<file path="src/rtl/seq_divider_p.sv">
// Multi-cycle restoring divider, signed/unsigned, one quotient bit per cycle.
// Define SEQ_DIV_EARLY_OUT_EN to skip the iterations when |divisor| > |dividend| or divisor == 0.
module seq_divider_p #(
  parameter int WIDTH = 32
) (
  input  logic             clk,
  input  logic             rst_n,
  input  logic             run,
  input  logic             sgn,
  input  logic [WIDTH-1:0] dividend,
  input  logic [WIDTH-1:0] divisor,
  output logic             busy,
  output logic             ready,
  output logic [WIDTH-1:0] quotient,
  output logic [WIDTH-1:0] remainder,
  output logic             dbz
);

  localparam int CNT_W = $clog2(WIDTH) + 1;
  localparam logic [CNT_W-1:0] LAST = CNT_W'(WIDTH - 1);

  typedef enum logic [1:0] {
    S_IDLE,
    S_CALC,
    S_FIX,
    S_DONE
  } state_e;

  state_e state_q, state_d;

  logic [CNT_W-1:0] cnt_q, cnt_d;
  logic [WIDTH-1:0] rem_q, rem_d;
  logic [WIDTH-1:0] quo_q, quo_d;
  logic [WIDTH-1:0] dmag_q, dmag_d;
  logic [WIDTH-1:0] dvd_q, dvd_d;
  logic [WIDTH-1:0] quot_q, quot_d;
  logic [WIDTH-1:0] remo_q, remo_d;
  logic qneg_q, qneg_d;
  logic rneg_q, rneg_d;
  logic dbz_q, dbz_d;
  logic early_q, early_d;
  logic busy_q, busy_d;
  logic ready_q, ready_d;
  logic dbzo_q, dbzo_d;

  logic             accept;
  logic             dvd_neg;
  logic             dvs_neg;
  logic             early_hit;
  logic [WIDTH-1:0] amag;
  logic [WIDTH-1:0] bmag;
  logic [WIDTH:0]   trial;
  logic [WIDTH:0]   diff;

  assign accept  = run && (state_q == S_IDLE || state_q == S_DONE);
  assign dvd_neg = sgn & dividend[WIDTH-1];
  assign dvs_neg = sgn & divisor[WIDTH-1];
  assign amag    = dvd_neg ? -dividend : dividend;
  assign bmag    = dvs_neg ? -divisor : divisor;

  // Top bit of the WIDTH+1 difference is the borrow of the trial subtract
  assign trial = {rem_q, quo_q[WIDTH-1]};
  assign diff  = trial - {1'b0, dmag_q};

`ifdef SEQ_DIV_EARLY_OUT_EN
  assign early_hit = (divisor == '0) || (bmag > amag);
`else
  assign early_hit = 1'b0;
`endif

  always_ff @(posedge clk or negedge rst_n) begin
    if (!rst_n) begin
      state_q <= S_IDLE;
    end else begin
      state_q <= state_d;
    end
  end

  always_comb begin
    state_d = state_q;
    unique case (state_q)
      S_IDLE, S_DONE: begin
        if (run) begin
          state_d = early_hit ? S_FIX : S_CALC;
        end
      end
      S_CALC: begin
        if (cnt_q == LAST) begin
          state_d = S_FIX;
        end
      end
      S_FIX: state_d = S_DONE;
      default: state_d = S_IDLE;
    endcase
  end

  always_comb begin
    cnt_d   = cnt_q;
    rem_d   = rem_q;
    quo_d   = quo_q;
    dmag_d  = dmag_q;
    dvd_d   = dvd_q;
    qneg_d  = qneg_q;
    rneg_d  = rneg_q;
    dbz_d   = dbz_q;
    early_d = early_q;
    busy_d  = busy_q;
    ready_d = ready_q;
    dbzo_d  = dbzo_q;
    quot_d  = quot_q;
    remo_d  = remo_q;
    if (accept) begin
      dvd_d   = dividend;
      dmag_d  = bmag;
      quo_d   = amag;
      rem_d   = '0;
      cnt_d   = '0;
      qneg_d  = dvd_neg ^ dvs_neg;
      rneg_d  = dvd_neg;
      dbz_d   = (divisor == '0);
      early_d = early_hit;
      busy_d  = 1'b1;
      ready_d = 1'b0;
    end else if (state_q == S_CALC) begin
      rem_d = diff[WIDTH] ? trial[WIDTH-1:0] : diff[WIDTH-1:0];
      quo_d = {quo_q[WIDTH-2:0], ~diff[WIDTH]};
      cnt_d = cnt_q + 1'b1;
    end else if (state_q == S_FIX) begin
      if (dbz_q) begin
        quot_d = '1;
      end else if (early_q) begin
        quot_d = '0;
      end else begin
        quot_d = qneg_q ? -quo_q : quo_q;
      end
      if (dbz_q || early_q) begin
        remo_d = dvd_q;
      end else begin
        remo_d = rneg_q ? -rem_q : rem_q;
      end
      dbzo_d  = dbz_q;
      busy_d  = 1'b0;
      ready_d = 1'b1;
    end
  end

  always_ff @(posedge clk or negedge rst_n) begin
    if (!rst_n) begin
      cnt_q   <= '0;
      rem_q   <= '0;
      quo_q   <= '0;
      dmag_q  <= '0;
      dvd_q   <= '0;
      qneg_q  <= 1'b0;
      rneg_q  <= 1'b0;
      dbz_q   <= 1'b0;
      early_q <= 1'b0;
      busy_q  <= 1'b0;
      ready_q <= 1'b0;
      dbzo_q  <= 1'b0;
      quot_q  <= '0;
      remo_q  <= '0;
    end else begin
      cnt_q   <= cnt_d;
      rem_q   <= rem_d;
      quo_q   <= quo_d;
      dmag_q  <= dmag_d;
      dvd_q   <= dvd_d;
      qneg_q  <= qneg_d;
      rneg_q  <= rneg_d;
      dbz_q   <= dbz_d;
      early_q <= early_d;
      busy_q  <= busy_d;
      ready_q <= ready_d;
      dbzo_q  <= dbzo_d;
      quot_q  <= quot_d;
      remo_q  <= remo_d;
    end
  end

  assign busy      = busy_q;
  assign ready     = ready_q;
  assign dbz       = dbzo_q;
  assign quotient  = quot_q;
  assign remainder = remo_q;

endmodule

</file>
<file path="config.mk">
export PLATFORM = ihp-sg13g2
export DESIGN_NAME = seq_divider_p
export DESIGN_NICKNAME = d
export VERILOG_FILES = /design/src/rtl/seq_divider_p.sv
export SDC_FILE = /design/constraint.sdc
export NUM_CORES = 1
export LEC_CHECK = 0
export BUFFER_PORTS_ARGS = -buffer_cell sg13g2_buf_2
export CORE_ASPECT_RATIO = 1.5
export CORE_MARGIN = 20
export CORE_UTILIZATION = 35
export DETAILED_ROUTE_END_ITERATION = 6
export GPL_TIMING_DRIVEN = 0
export SKIP_LAST_GASP = 1
export SYNTH_ARGS = -nofsm -noshare
export SYNTH_HDL_FRONTEND = slang
export SYNTH_SLANG_ARGS = --single-unit
export TNS_END_PERCENT = 20
</file>
<file path="constraint.sdc">
create_clock -name clk -period 3.32 [get_ports clk]
set_clock_uncertainty 0.1 [all_clocks]
set_input_delay 0.166 -clock clk [delete_from_list [all_inputs] [get_ports clk]]
set_output_delay 0.166 -clock clk [all_outputs]
set_load 0.005 [all_outputs]
</file>
# Yosys cells after proc, flatten, opt, wreduce, memory -nomap -nowiden

Index checks and enable logic that the tools add are counted.

Memory bits (writable): 0
Logic and storage cells: 65
Input port bits: 68
Memories: 0
Latch bits: 0
Register bits after elaboration: 206
Memory bits (read-only): 0

Reduce and logical (&&, ||, !) cells: 10
Div/mod/pow operators: 0
Shift-type cells: 0
Muxes and demuxes: 22
Eq/ne operators: 7
Add/sub/neg operators: 6
Bitwise operators: 6
$mul: 0
Order comparisons: 0

Operator list:

| cell                  | number |
|---|---|
| $mux W32              | 11 |
| $neg A32 Y32          | 4 |
| $sub A33 B32 Y33      | 1 |
| $logic_not A32 Y1     | 1 |
| $mux W6               | 2 |
| $add A6 B1 Y6 const B | 1 |
| $eq A6 B5 Y1 const B  | 1 |
| $mux W1               | 6 |
| $ne A2 B2 Y1 const B  | 3 |
| $pmux W2 S3           | 1 |
| $eq A2 B2 Y1 const B  | 2 |
| $mux W2               | 2 |
| $reduce_and A2 Y1     | 2 |
| $reduce_bool A2 Y1    | 2 |
| $not A1 Y1            | 3 |
| $reduce_and A3 Y1     | 1 |
| $and A1 B1 Y1         | 2 |
| $eq A2 B1 Y1 const B  | 1 |
| $logic_not A2 Y1      | 1 |
| $reduce_or A2 Y1      | 1 |
| $logic_and A1 B1 Y1   | 1 |
| $logic_or A1 B1 Y1    | 1 |
| $xor A1 B1 Y1         | 1 |

# Depth between registers and ports, before layout

Gate-level depths: netlist of the first run.

Word-level depth: 5
Depth in mapped cells: 17
Mapped depth without buffers: 12

# Least setup slack after synthesis of the first run

OpenSTA, ideal clock, no wires.

Path type: register -> register
Start point: reg quo_q[0]
End point: reg quot_q[31] (netlist: quotient[31])
Setup time: 129 ps
Clock period less this slack: 2445 ps
Setup slack: 875 ps
Stages on the path, launching flop included: 15
Arrival: 2216 ps
Cell sequence: dfrbpq_1 > buf_16 > or4_1 > buf_4 > or4_2 > nor4_2 > nand4_1 > nor4_2 > nand4_1 > or3_2 > or3_2 > or3_1 > o21ai_1 > xor2_1 > a22oi_1

Word-level cells in the longest chain between the ends: 3

RTL lines:

| element                | line | text |
|---|---|---|
| from (decl)            | 33   | `logic [WIDTH-1:0] quo_q, quo_d;` |
| from (signal assigned) | 166  | `quo_q <= quo_d;` |
| $neg A32 Y32           | 134  | `quot_d = qneg_q ? -quo_q : quo_q;` |
| $mux W32               | 134  |  |
| $mux W32               | 129  | `if (dbz_q) begin` |
| to (signal assigned)   | 176  | `quot_q <= quot_d;` |
| to (decl)              | 36   | `logic [WIDTH-1:0] quot_q, quot_d;` |

Every way passes these cells.
A chain may end at the register's enable or synchronous reset.

# Worst setup path after layout of the first run

Start point: reg rem_q[1]
End point: reg rem_q[26]

Word-level cells in the longest chain between the ends: 4

RTL lines:

| element                | line | text |
|---|---|---|
| from (decl)            | 32   | `logic [WIDTH-1:0] rem_q, rem_d;` |
| from (signal assigned) | 165  | `rem_q <= rem_d;` |
| $sub A33 B32 Y33       | 63   | `assign diff = trial - {1'b0, dmag_q};` |
| $mux W32               | 125  | `rem_d = diff[WIDTH] ? trial[WIDTH-1:0] : diff[WIDTH-1:0];` |
| $mux W32               | 124  | `end else if (state_q == S_CALC) begin` |
| $mux W32               | 112  | `if (accept) begin` |

Every way passes these cells. The select of a mux whose other input is x is not followed.

==> results of run 1 <==
## what timing repair did
| item | 4_1_cts | 5_1_grt |
|---|---|---|
| pin swaps | 0 | 1 |
| hold buffers | 14 | 0 |
| gates cloned | 0 | 0 |
| endpoints found under the hold margin | 14 | 0 |
| gates resized for setup | 1 | 4 |
| setup endpoints to repair | 13 | 21 |
| setup buffers | 0 | 3 |
## registers in the layout (all words and copies together), names as in the netlist, 2 cells and up
signal / count
state_q: 2
dvd_q: 32
rem_q: 32
cnt_q: 6
quo_q: 32
remainder: 32
quotient: 32
dmag_q: 32
## logic make-up (layout without fill, tap and decap cells)
| logic type | after synthesis | count (layout) | share of synthesized area (%) |
|---|---|---|---|
| xor gates and xnor gates | 176 | 176 | 10.7 |
| DFF | 206 | 206 | 42.4 |
| and+or+nand+nor | 617 | 617 | 22.6 |
| muxes | 31 | 31 | 2.37 |
| buffers and inverters | 227 | 530 | 6.85 |
| AOI/OAI and AO/OA | 365 | 365 | 15.0 |
## critical path: cells and delay by family, from the launching register on
| kind | cells | cell delay (ns) |
|---|---|---|
| DFF | 1 | 0.17 |
| xor gates and xnor gates | 1 | 0.10 |
| AOI/OAI and AO/OA | 6 | 0.79 |
| and+or+nand+nor | 5 | 0.66 |
| buffers and inverters | 8 | 1.09 |
## power by group
group	switching [uW]	internal, uW	total [uW]
logic	2350	1830	4180
registers	265	4240	4510
clock network	750	1450	2200
## routing by layer
metal	vias up	track usage, %	wire length [um]
Metal5	-	0	14
Metal4	4	1.64	5770
Metal3	521	12.1	24400
Metal2	5891	22.8	31500
Metal1	6227	-	-
## per-stage QoR
stage | utilization (%) | setup TNS (ns) | total power (uW) | hold WS (ns)
after floorplan | - | 0 | 7540 | 0.162
after global placement | 37.4 | 0 | 8340 | 0.174
after detailed placement | 38.7 | -0.600 | 8590 | 0.177
after CTS | 41.3 | 0 | 10800 | 0.00513
after global routing | 41.4 | 0 | 11400 | 0.00261
final | 41.4 | 0 | 10900 | 0.0420
## placed cells by master, fill, tap and decap left out, drive strengths merged, types with 5 or more instances in the layout
master and instances:
nand3 48, inv 89, a22oi 43, nand2 175, and2 15, nand3b 11
buf 427, nor2 128, o21ai 199, or2 22, dfrbpq 206, dlygate4sd3 14
nor3 44, a21o 15, xnor2 96, xor2 80, or4 8, a21oi 84
mux2 31, or3 7, and3 5, nor4 24, nand4 17, a221oi 24
nand2b 66, nor2b 43
## final cells by class
class	count	area [um^2]	area share (%)
Multi-Input combinational cell	1189	12100	43.7
Timing Repair Buffer	269	2330	8.44
Clock inverter	1	7.26	0.0263
Buffer	139	1150	4.16
Sequential cell	206	10100	36.5
Inverter	88	479	1.73
Clock buffer	33	1500	5.42
## worst min path at each step
stage | slack (ns) | from | to | depth (start not counted)
after floorplan | 0.16 | rst_n | busy | 0
after global routing | 0.003 | dividend[25] | dvd_q[25] | 2
after global placement | 0.17 | dvd_q[12] | dvd_q[12] | 2
after CTS | 0.005 | dividend[1] | dvd_q[1] | 2
after detailed placement | 0.18 | remainder[11] | remainder[11] | 2
final | 0.04 | divisor[29] | dmag_q[29] | 3
==> metrics.md, run 1 <==
| Metric | Value |
|---|---|
| Outcome | `finished, final reports clean` |
| Routed wire length | `between 60000 and 70000 um` |
| Post-synth top area share | `a little over two fifths` |
| Pre-CTS setup slack | `-0.0855 ns` |
| Setup crit end | `rem_q[26]` |
| Most common cell in the netlist | `dfrbpq_1` |
| Max-fanout violation count | `0` |
| Pre-antenna DRT Iters | `7` |
| Fillers | `~4200` |
| Gr usage total | `8.76%` |
| Worst setup path class | `reg -> reg` |
| ANT cells | `0` |
| Placed Area | `0.0258 mm^2` |
| GRT overflow | `0` |
| Worst-path cell chain | `buf_2 -> buf_1 -> nor2b_1 -> a221oi_1 -> a221oi_1 -> or4_1 -> buf_1 -> a221oi_1 -> buf_2 -> o21ai_1 -> o21ai_1 -> and4_1 -> nor4_1 -> buf_2 -> buf_4 -> buf_4 -> buf_2 -> nor2_1 -> xnor2_1 -> o21ai_1` |
| TritonCTS buffer count | `31` |
| Most used cell along the critical path | `buf_2` |
| R2R cell count | `20` |
| Clock transition at path regs | `0.02 ns` |
| Slew HR | `a little over four fifths` |
| Crit-path max cell delay | `0.23 ns` |
| Io pins | `about 140` |
| Tapcells | `0` |
| Worst EP arrival | `3.07 ns` |
| Vias per Instance | `6.57` |
| Die area | `approximately 0.091 mm^2` |
| Nets@finish | `1992` |
| Die W | `roughly 250 um` |
| Worst reg2reg endpoint | `rem_q[26]` |
| DR WL/cell | `32.0 um` |
| Area grow syn2layout | `16.1%` |
| Initial Util | `35.6%` |
| Area leader, netlist | `dfrbpq_1` |
| Sink Count | `206` |
| Reg2Reg Setup Slack | `0.27 ns` |
| Seq/Total Area, Yosys | `~42%` |
| Port-buffer cells | `131` |
| MaxCap Viol Count | `0` |
| Clock buffer depth | `3` |
| Post-DRT Antenna Nets | `0` |
| Inst Count DP | `about 1900` |
| Post-synth top cells | `dfrbpq_1 (206), o21ai_1 (199), nand2_1 (175)` |
| Slew of the pin with the lowest slew margin | `0.405 ns` |
| DRT iter0 DRCs | `839` |
| Critical path capture point type | `register` |
| Largest net degree at the start of global routing | `11` |
| Synthesized net count | `1690` |
| P per Cell Area | `slightly below 400 mW/mm^2` |
| Final worst slack | `0.268 ns` |
| Slowest CP cell | `a221oi_1` |
| Highest Clock Rate | `328 MHz` |
| Crit path launch | `rem_q[1]` |
| Worst reg2reg path startpoint | `rem_q[1]` |
| Post-synth top flop | `dfrbpq_1` |
| Core Box Area | `0.0667 mm^2` |
| Number of H-tree levels | `2` |
| Antenna violations before repair | `0` |
| Fin. max-slew vios | `0` |
| Vias in the first global route | `12000` |
| Clock root buffer | `buf_16` |
| Mapped Area | `0.0238 mm^2` |
| Syn avg cell area | `14.7 um^2` |
| CTS tree | `built` |
| Share of layout cells above drive strength 1 | `between 10% and 20%` |
| RSZ-0062 raised after global routing | `false` |
| Worst-path maximum fanout | `8` |
| Final Hold Viols | `0` |
| Post-DP HPWL | `51100 um` |
| Final critical-path share of the clock period | `91.9%` |
| DR vias | `12600` |
| Final instance area | `0.0276 mm^2` |
| Fin crit period | `between 3 and 4 ns` |
| Register bit count reported by yosys | `206` |
| Leak | `2.59 uW` |
| Later-pin clock latency in the skew report | `0.26 ns` |
| Cell count after synthesis | `1622` |
| Synth unique cells | `34` |
| Worst vdd ir | `~0.012 V` |
| First-pass GRT wire length | `89700 um` |
| Worst hold-check path type | `in -> reg` |
| Post-route DRC | `0` |
| Placer Congestion | `0.543` |
| Core Rows | `83` |
| Startpoint types | `register` |
| Synth top area cells | `dfrbpq_1 (42%), o21ai_1 (7.6%), xnor2_1 (5.9%)` |
| Ys Warns | `1` |
| Die height | `359 um` |
| Final non-filler cell total | `about 1900` |
| Worst Path Required | `3.34 ns` |
| Setup violators final | `0` |
Note: power is estimated with default switching activity, not from simulation.
==> run 2: changes to the inputs <==
PLACE_DENSITY_LB_ADDON = 0.08   (was not set)
==> metrics.md, run 2 (synthesized netlist as in run 1, its figures left out) <==
| Metric | Value |
|---|---|
| Outcome | `finished, final reports clean` |
| Worst Path Required | `3.35 ns` |
| DRT iter0 DRCs | `733` |
| Tapcells | `0` |
| Inst Count DP | `1871` |
| Die W | `253 um` |
| Core Rows | `83` |
| Worst reg2reg path startpoint | `rem_q[1]` |
| Clock buffer depth | `3` |
| Final non-filler cell total | `1924` |
| Port-buffer cells | `about 130` |
| Max-fanout violation count | `0` |
| Worst-path maximum fanout | `8` |
| RSZ-0062 raised after global routing | `false` |
| Number of H-tree levels | `2` |
| Worst EP arrival | `3.10 ns` |
| Vias in the first global route | `between 10000 and 15000` |
| Leak | `2.57 uW` |
| Clock root buffer | `buf_16` |
| Nets@finish | `1991` |
| Antenna violations before repair | `0` |
| Worst vdd ir | `roughly 0.0053 V` |
| Core Box Area | `roughly 0.067 mm^2` |
| Post-DRT Antenna Nets | `0` |
| Setup violators final | `0` |
| Most common cell after layout, fill and taps aside | `buf_1` |
| Startpoint types | `register` |
| First-pass GRT wire length | `between 90000 and 100000 um` |
| P per Cell Area | `395 mW/mm^2` |
| Post-DP HPWL | `53900 um` |
| Slew HR | `83.9%` |
| Io pins | `135` |
| Gr usage total | `9.41%` |
| TritonCTS buffer count | `31` |
| Placer Congestion | `0.540` |
| Slew of the pin with the lowest slew margin | `0.404 ns` |
| ANT cells | `0` |
| Fillers | `4268` |
| DR vias | `12300` |
| Highest Clock Rate | `~330 MHz` |
| Clock transition at path regs | `0.03 ns` |
| Crit path launch | `rem_q[1]` |
| Pre-antenna DRT Iters | `5` |
| Routed wire length | `65800 um` |
| Min-delay src | `divisor[5]` |
| DR WL/cell | `34.2 um` |
| Sink Count | `206` |
| Most frequent cells in the layout | `buf_1 (237), dfrbpq_1 (206), o21ai_1 (199), nand2_1 (175), buf_2 (146)` |
| CTS tree | `built` |
| Share of layout cells above drive strength 1 | `10.6%` |
| Post-route DRC | `0` |
| MaxCap Viol Count | `0` |
| Die height | `359 um` |
| Worst hold-check path type | `in -> reg` |
| Die area | `0.0908 mm^2` |
| GRT overflow | `0` |
| Initial Util | `35.6%` |
| Sum Neg Setup Slack | `0 ns` |
| Fin. max-slew vios | `0` |
| Area grow syn2layout | `16.1%` |
| Fin crit period | `roughly 3.1 ns` |
| Hold WS | `0.0380 ns` |
| Largest net degree at the start of global routing | `9` |
| Worst setup path class | `reg -> reg` |
| Final critical-path share of the clock period | `roughly 90%` |
| Vias per Instance | `6.40` |
| Later-pin clock latency in the skew report | `approximately 0.26 ns` |
| Critical path capture point type | `register` |
| Final Hold Viols | `0` |
## run 2: cell types whose count changed in the layout (fill, tap and decap cells not counted), sizes merged
| cell | delta |
|---|---|
| buf | -1 |
## run 2: power breakdown
group	switching, uW	internal, uW	total, uW
combinational	2350	1840	4180
sequential	262	4240	4500
clock	784	1450	2230
total	3390	7520	10900
## run 2: layout make-up
type / instances / area [um^2] / area share (%)
inverters: 88 / 479 / 1.73
clock buffers: 33 / 1500 / 5.42
repair buffers: 268 / 2330 / 8.43
plain buffers: 139 / 1150 / 4.16
multi-input cells: 1189 / 12100 / 43.7
clock inverters: 1 / 7.26 / 0.0263
flip-flops and latches: 206 / 10100 / 36.5
## run 2: critical path, stage by stage, from the launching register on
cell      delay [ns]
dfrbpq_1        0.17
buf_2           0.08
buf_2           0.12
nor2b_1         0.09
a221oi_1        0.14
a221oi_1        0.16
or4_1           0.21
buf_1           0.10
a221oi_1        0.17
buf_2           0.17
o21ai_1         0.13
o21ai_1         0.13
a221oi_1        0.13
nor4_1          0.17
buf_2           0.15
buf_4           0.15
buf_4           0.11
buf_1           0.21
nor2_1          0.08
xnor2_1         0.10
o21ai_1         0.07
## run 2: repair_timing
item	in CTS	in global routing
pin swaps	1	3
hold buffers	12	2
hold endpoints to repair	12	2
setup buffers	1	4
resized for setup	1	8
setup endpoints to repair	20	20
## run 2: final timing paths
kind / to / slack (ns) / cells past startpoint
worst max register to register: rem_q[0] / 0.25 / 20
min in group asynchronous: dmag_q[25] / 0.59 / 3
worst min-delay path: dmag_q[5] / 0.04 / 3
worst max-delay path: rem_q[0] / 0.25 / 20
worst min register to register: dvd_q[4] / 0.18 / 2
max in group asynchronous: dvd_q[6] / 1.95 / 5
## run 2: per-layer routing
layer   routed length [um]  GRT usage, %  share of wire [%]
Metal2               36400          25.1                 55
Metal3               27300          13.8                 42
Metal4                2110         0.116                3.2
Metal5                  10             0              0.015
## run 2: per-stage QoR
stage / area, um^2 / setup slack (ns) / util [%] / power, uW
floorplan: 23800 / 0.875 / - / 7540
global placement: 25000 / 0.0134 / 37.4 / 8480
detailed placement: 25800 / -0.195 / 38.7 / 8630
CTS: 27500 / 0.0272 / 41.3 / 10900
global route: 27600 / 0.0380 / 41.4 / 11500
finish: 27600 / 0.253 / 41.4 / 10900
==> run 3: changes to the inputs <==
MAX_ROUTING_LAYER = Metal4   (was not set)
clock period = 3.25 ns   (was 3.32 ns; I/O delays follow)
==> metrics.md, run 3 (synthesized netlist as in run 1, its figures left out) <==
| Metric | Value |
|---|---|
| Later-pin clock latency in the skew report | `roughly 0.26 ns` |
| Worst setup path class | `reg -> reg` |
| Largest net degree at the start of global routing | `9` |
| WP buf/inv | `2` |
| Int Power | `7700 uW` |
| Fin. max-slew vios | `0` |
| Clock transition at path regs | `~0.03 ns` |
| Slowest CP cell | `nand4_1` |
| Gr usage total | `13.1%` |
| Clock share of power | `20.4%` |
| NetSw | `3460 uW` |
| DR WL/cell | `34.0 um` |
| Setup violators final | `0` |
| CTS tree | `built` |
| Vias per Instance | `6.38` |
| Share of layout cells above drive strength 1 | `10.5%` |
| Placer Congestion | `0.655` |
| Final Hold Viols | `0` |
| Final non-filler cell total | `1934` |
| Leak | `2.56 uW` |
| Worst Path Required | `3.28 ns` |
| Pre-antenna DRT Iters | `4` |
| Metal2 Usage GRT | `25.1%` |
| Total power | `11200 uW` |
| DRT iter0 DRCs | `786` |
| Crit path launch | `quo_q[0]` |
| Most frequent cells in the layout | `buf_1 (237), dfrbpq_1 (206), o21ai_1 (199), nand2_1 (175), buf_2 (144)` |
| Core Rows | `83` |
| Area grow syn2layout | `16.9%` |
| Worst-path cell chain | `buf_16 -> or4_1 -> buf_4 -> or4_2 -> nor4_2 -> nand4_1 -> nor4_2 -> nand4_1 -> or3_2 -> or3_2 -> or3_1 -> o21ai_1 -> xor2_1 -> a22oi_1` |
| Pre-CTS setup slack | `-0.265 ns` |
| Fillers | `4253` |
| DR vias | `12300` |
| Most common cell after layout, fill and taps aside | `buf_1` |
| ANT cells | `0` |
| Tapcells | `0` |
| Crit-path max cell delay | `0.39 ns` |
| WHS Path Cells | `3` |
| Worst EP arrival | `3.07 ns` |
| Inst Count DP | `1871` |
| MaxCap Viol Count | `0` |
| Vias in the first global route | `12000` |
| Fin crit period | `3.05 ns` |
| Io pins | `135` |
| Metal3 Usage GRT | `13.7%` |
| DR WL Metal3 | `~27000 um` |
| Die W | `253 um` |
| R2R cell count | `14` |
| Port-buffer cells | `131` |
| DR WL Metal4 | `2630 um` |
| Crit-path leading delay family | `simple AND/OR/NAND/NOR gates` |
| Final worst slack | `slightly above 0.2 ns` |
| Final critical-path share of the clock period | `between 90% and 100%` |
| CP Depth | `14` |
| Outcome | `finished, final reports clean` |
| Clock root buffer | `buf_16` |
| Post-layout util | `41.7%` |
| Min-delay src | `divisor[26]` |
| Die area | `just over 0.09 mm^2` |
| Share of total power in sequential cells | `around two fifths` |
| Hold WS | `around 0.038 ns` |
| Critical path capture point type | `register` |
| Die height | `359 um` |
| Combinational fraction of design power | `a little under two fifths` |
| Core Box Area | `0.0667 mm^2` |
| Post-route DRC | `0` |
| First-pass GRT wire length | `94600 um` |
| Worst vdd ir | `0.00551 V` |
| Max-fanout violation count | `0` |
| Routed wire length | `65800 um` |
| GRT overflow | `0` |
| Post-DRT Antenna Nets | `0` |
| TritonCTS buffer count | `31` |
| WL Metal2 | `35800 um` |
| Nets@finish | `2001` |
| Slew HR | `83.7%` |
| Antenna violations before repair | `0` |
| Post-DP HPWL | `53900 um` |
| Worst hold-check path type | `in -> reg` |
| Sw Share | `between 30 and 40%` |
| Worst reg2reg path startpoint | `quo_q[0]` |
| Sink Count | `206` |
| Highest Clock Rate | `~330 MHz` |
| RSZ-0062 raised after global routing | `true` |
| Grt peak-use layer | `Metal2` |
| Number of H-tree levels | `2` |
| Worst-path maximum fanout | `7` |
| Initial Util | `between 30 and 40%` |
| Slew of the pin with the lowest slew margin | `0.409 ns` |
| Clock buffer depth | `3` |
| Startpoint types | `register` |
| P per Cell Area | `between 400 and 500 mW/mm^2` |
| Metal4 usage | `0.116%` |
run 3: cell count changes in the layout (fill, tap and decap cells not counted), sizes merged:
cell         before  now
dlygate4sd3      14   24
run 3: repair_timing:
action,in CTS,in global routing
gates resized for setup,2,9
setup buffers,1,4
pin swaps,1,3
endpoints found under the setup margin,21,21
endpoints found under the hold margin,19,5
hold buffers,19,5
run 3: cell type report:
class	instances	area [um^2]	area share, %
sequential	206	10100	36.3
inverter	88	479	1.72
multi-input combinational	1189	12100	43.4
buffer	139	1150	4.15
timing repair buffer	278	2500	8.98
clock inverter	1	7.26	0.0261
clock buffer	33	1500	5.39
run 3: power by group through the flow:
stage / combinational [uW] / sequential, uW / clock, uW
floorplan: 3150 / 4550 / 0
global placement: 4010 / 4650 / 0
detailed placement: 4190 / 4620 / 0
CTS: 4240 / 4600 / 2300
global route: 4780 / 4650 / 2390
finish: 4280 / 4600 / 2280
run 3: tightest hold or removal path, stage by stage:
cell,delay (ns)
buf_2,0.06
xnor2_1,0.09
o21ai_1,0.05
run 3: path summary, 6_finish.rpt:
path	end	slack, ns
max	quotient[31]	0.20
min	dmag_q[26]	0.04
max reg2reg	quotient[31]	0.20
min reg2reg	remainder[17]	0.19
max in group asynchronous	quo_q[22]	1.90
min in group asynchronous	rneg_q	0.58
run 3: routing by layer:
metal   part of all wire, %  vias to the layer above
Metal4                  4.0                        0
Metal5                    0                        -
Metal1                    -                     6245
Metal2                   54                     5792
Metal3                   42                      307
run 3: through the flow:
step                      area, um^2  TNS [ns]
final                          27800         0
after global routing           27800   -0.0438
after global placement         25000     -1.81
after detailed placement       25800     -4.19
after CTS                      27600   -0.0253
after floorplan                23800         0
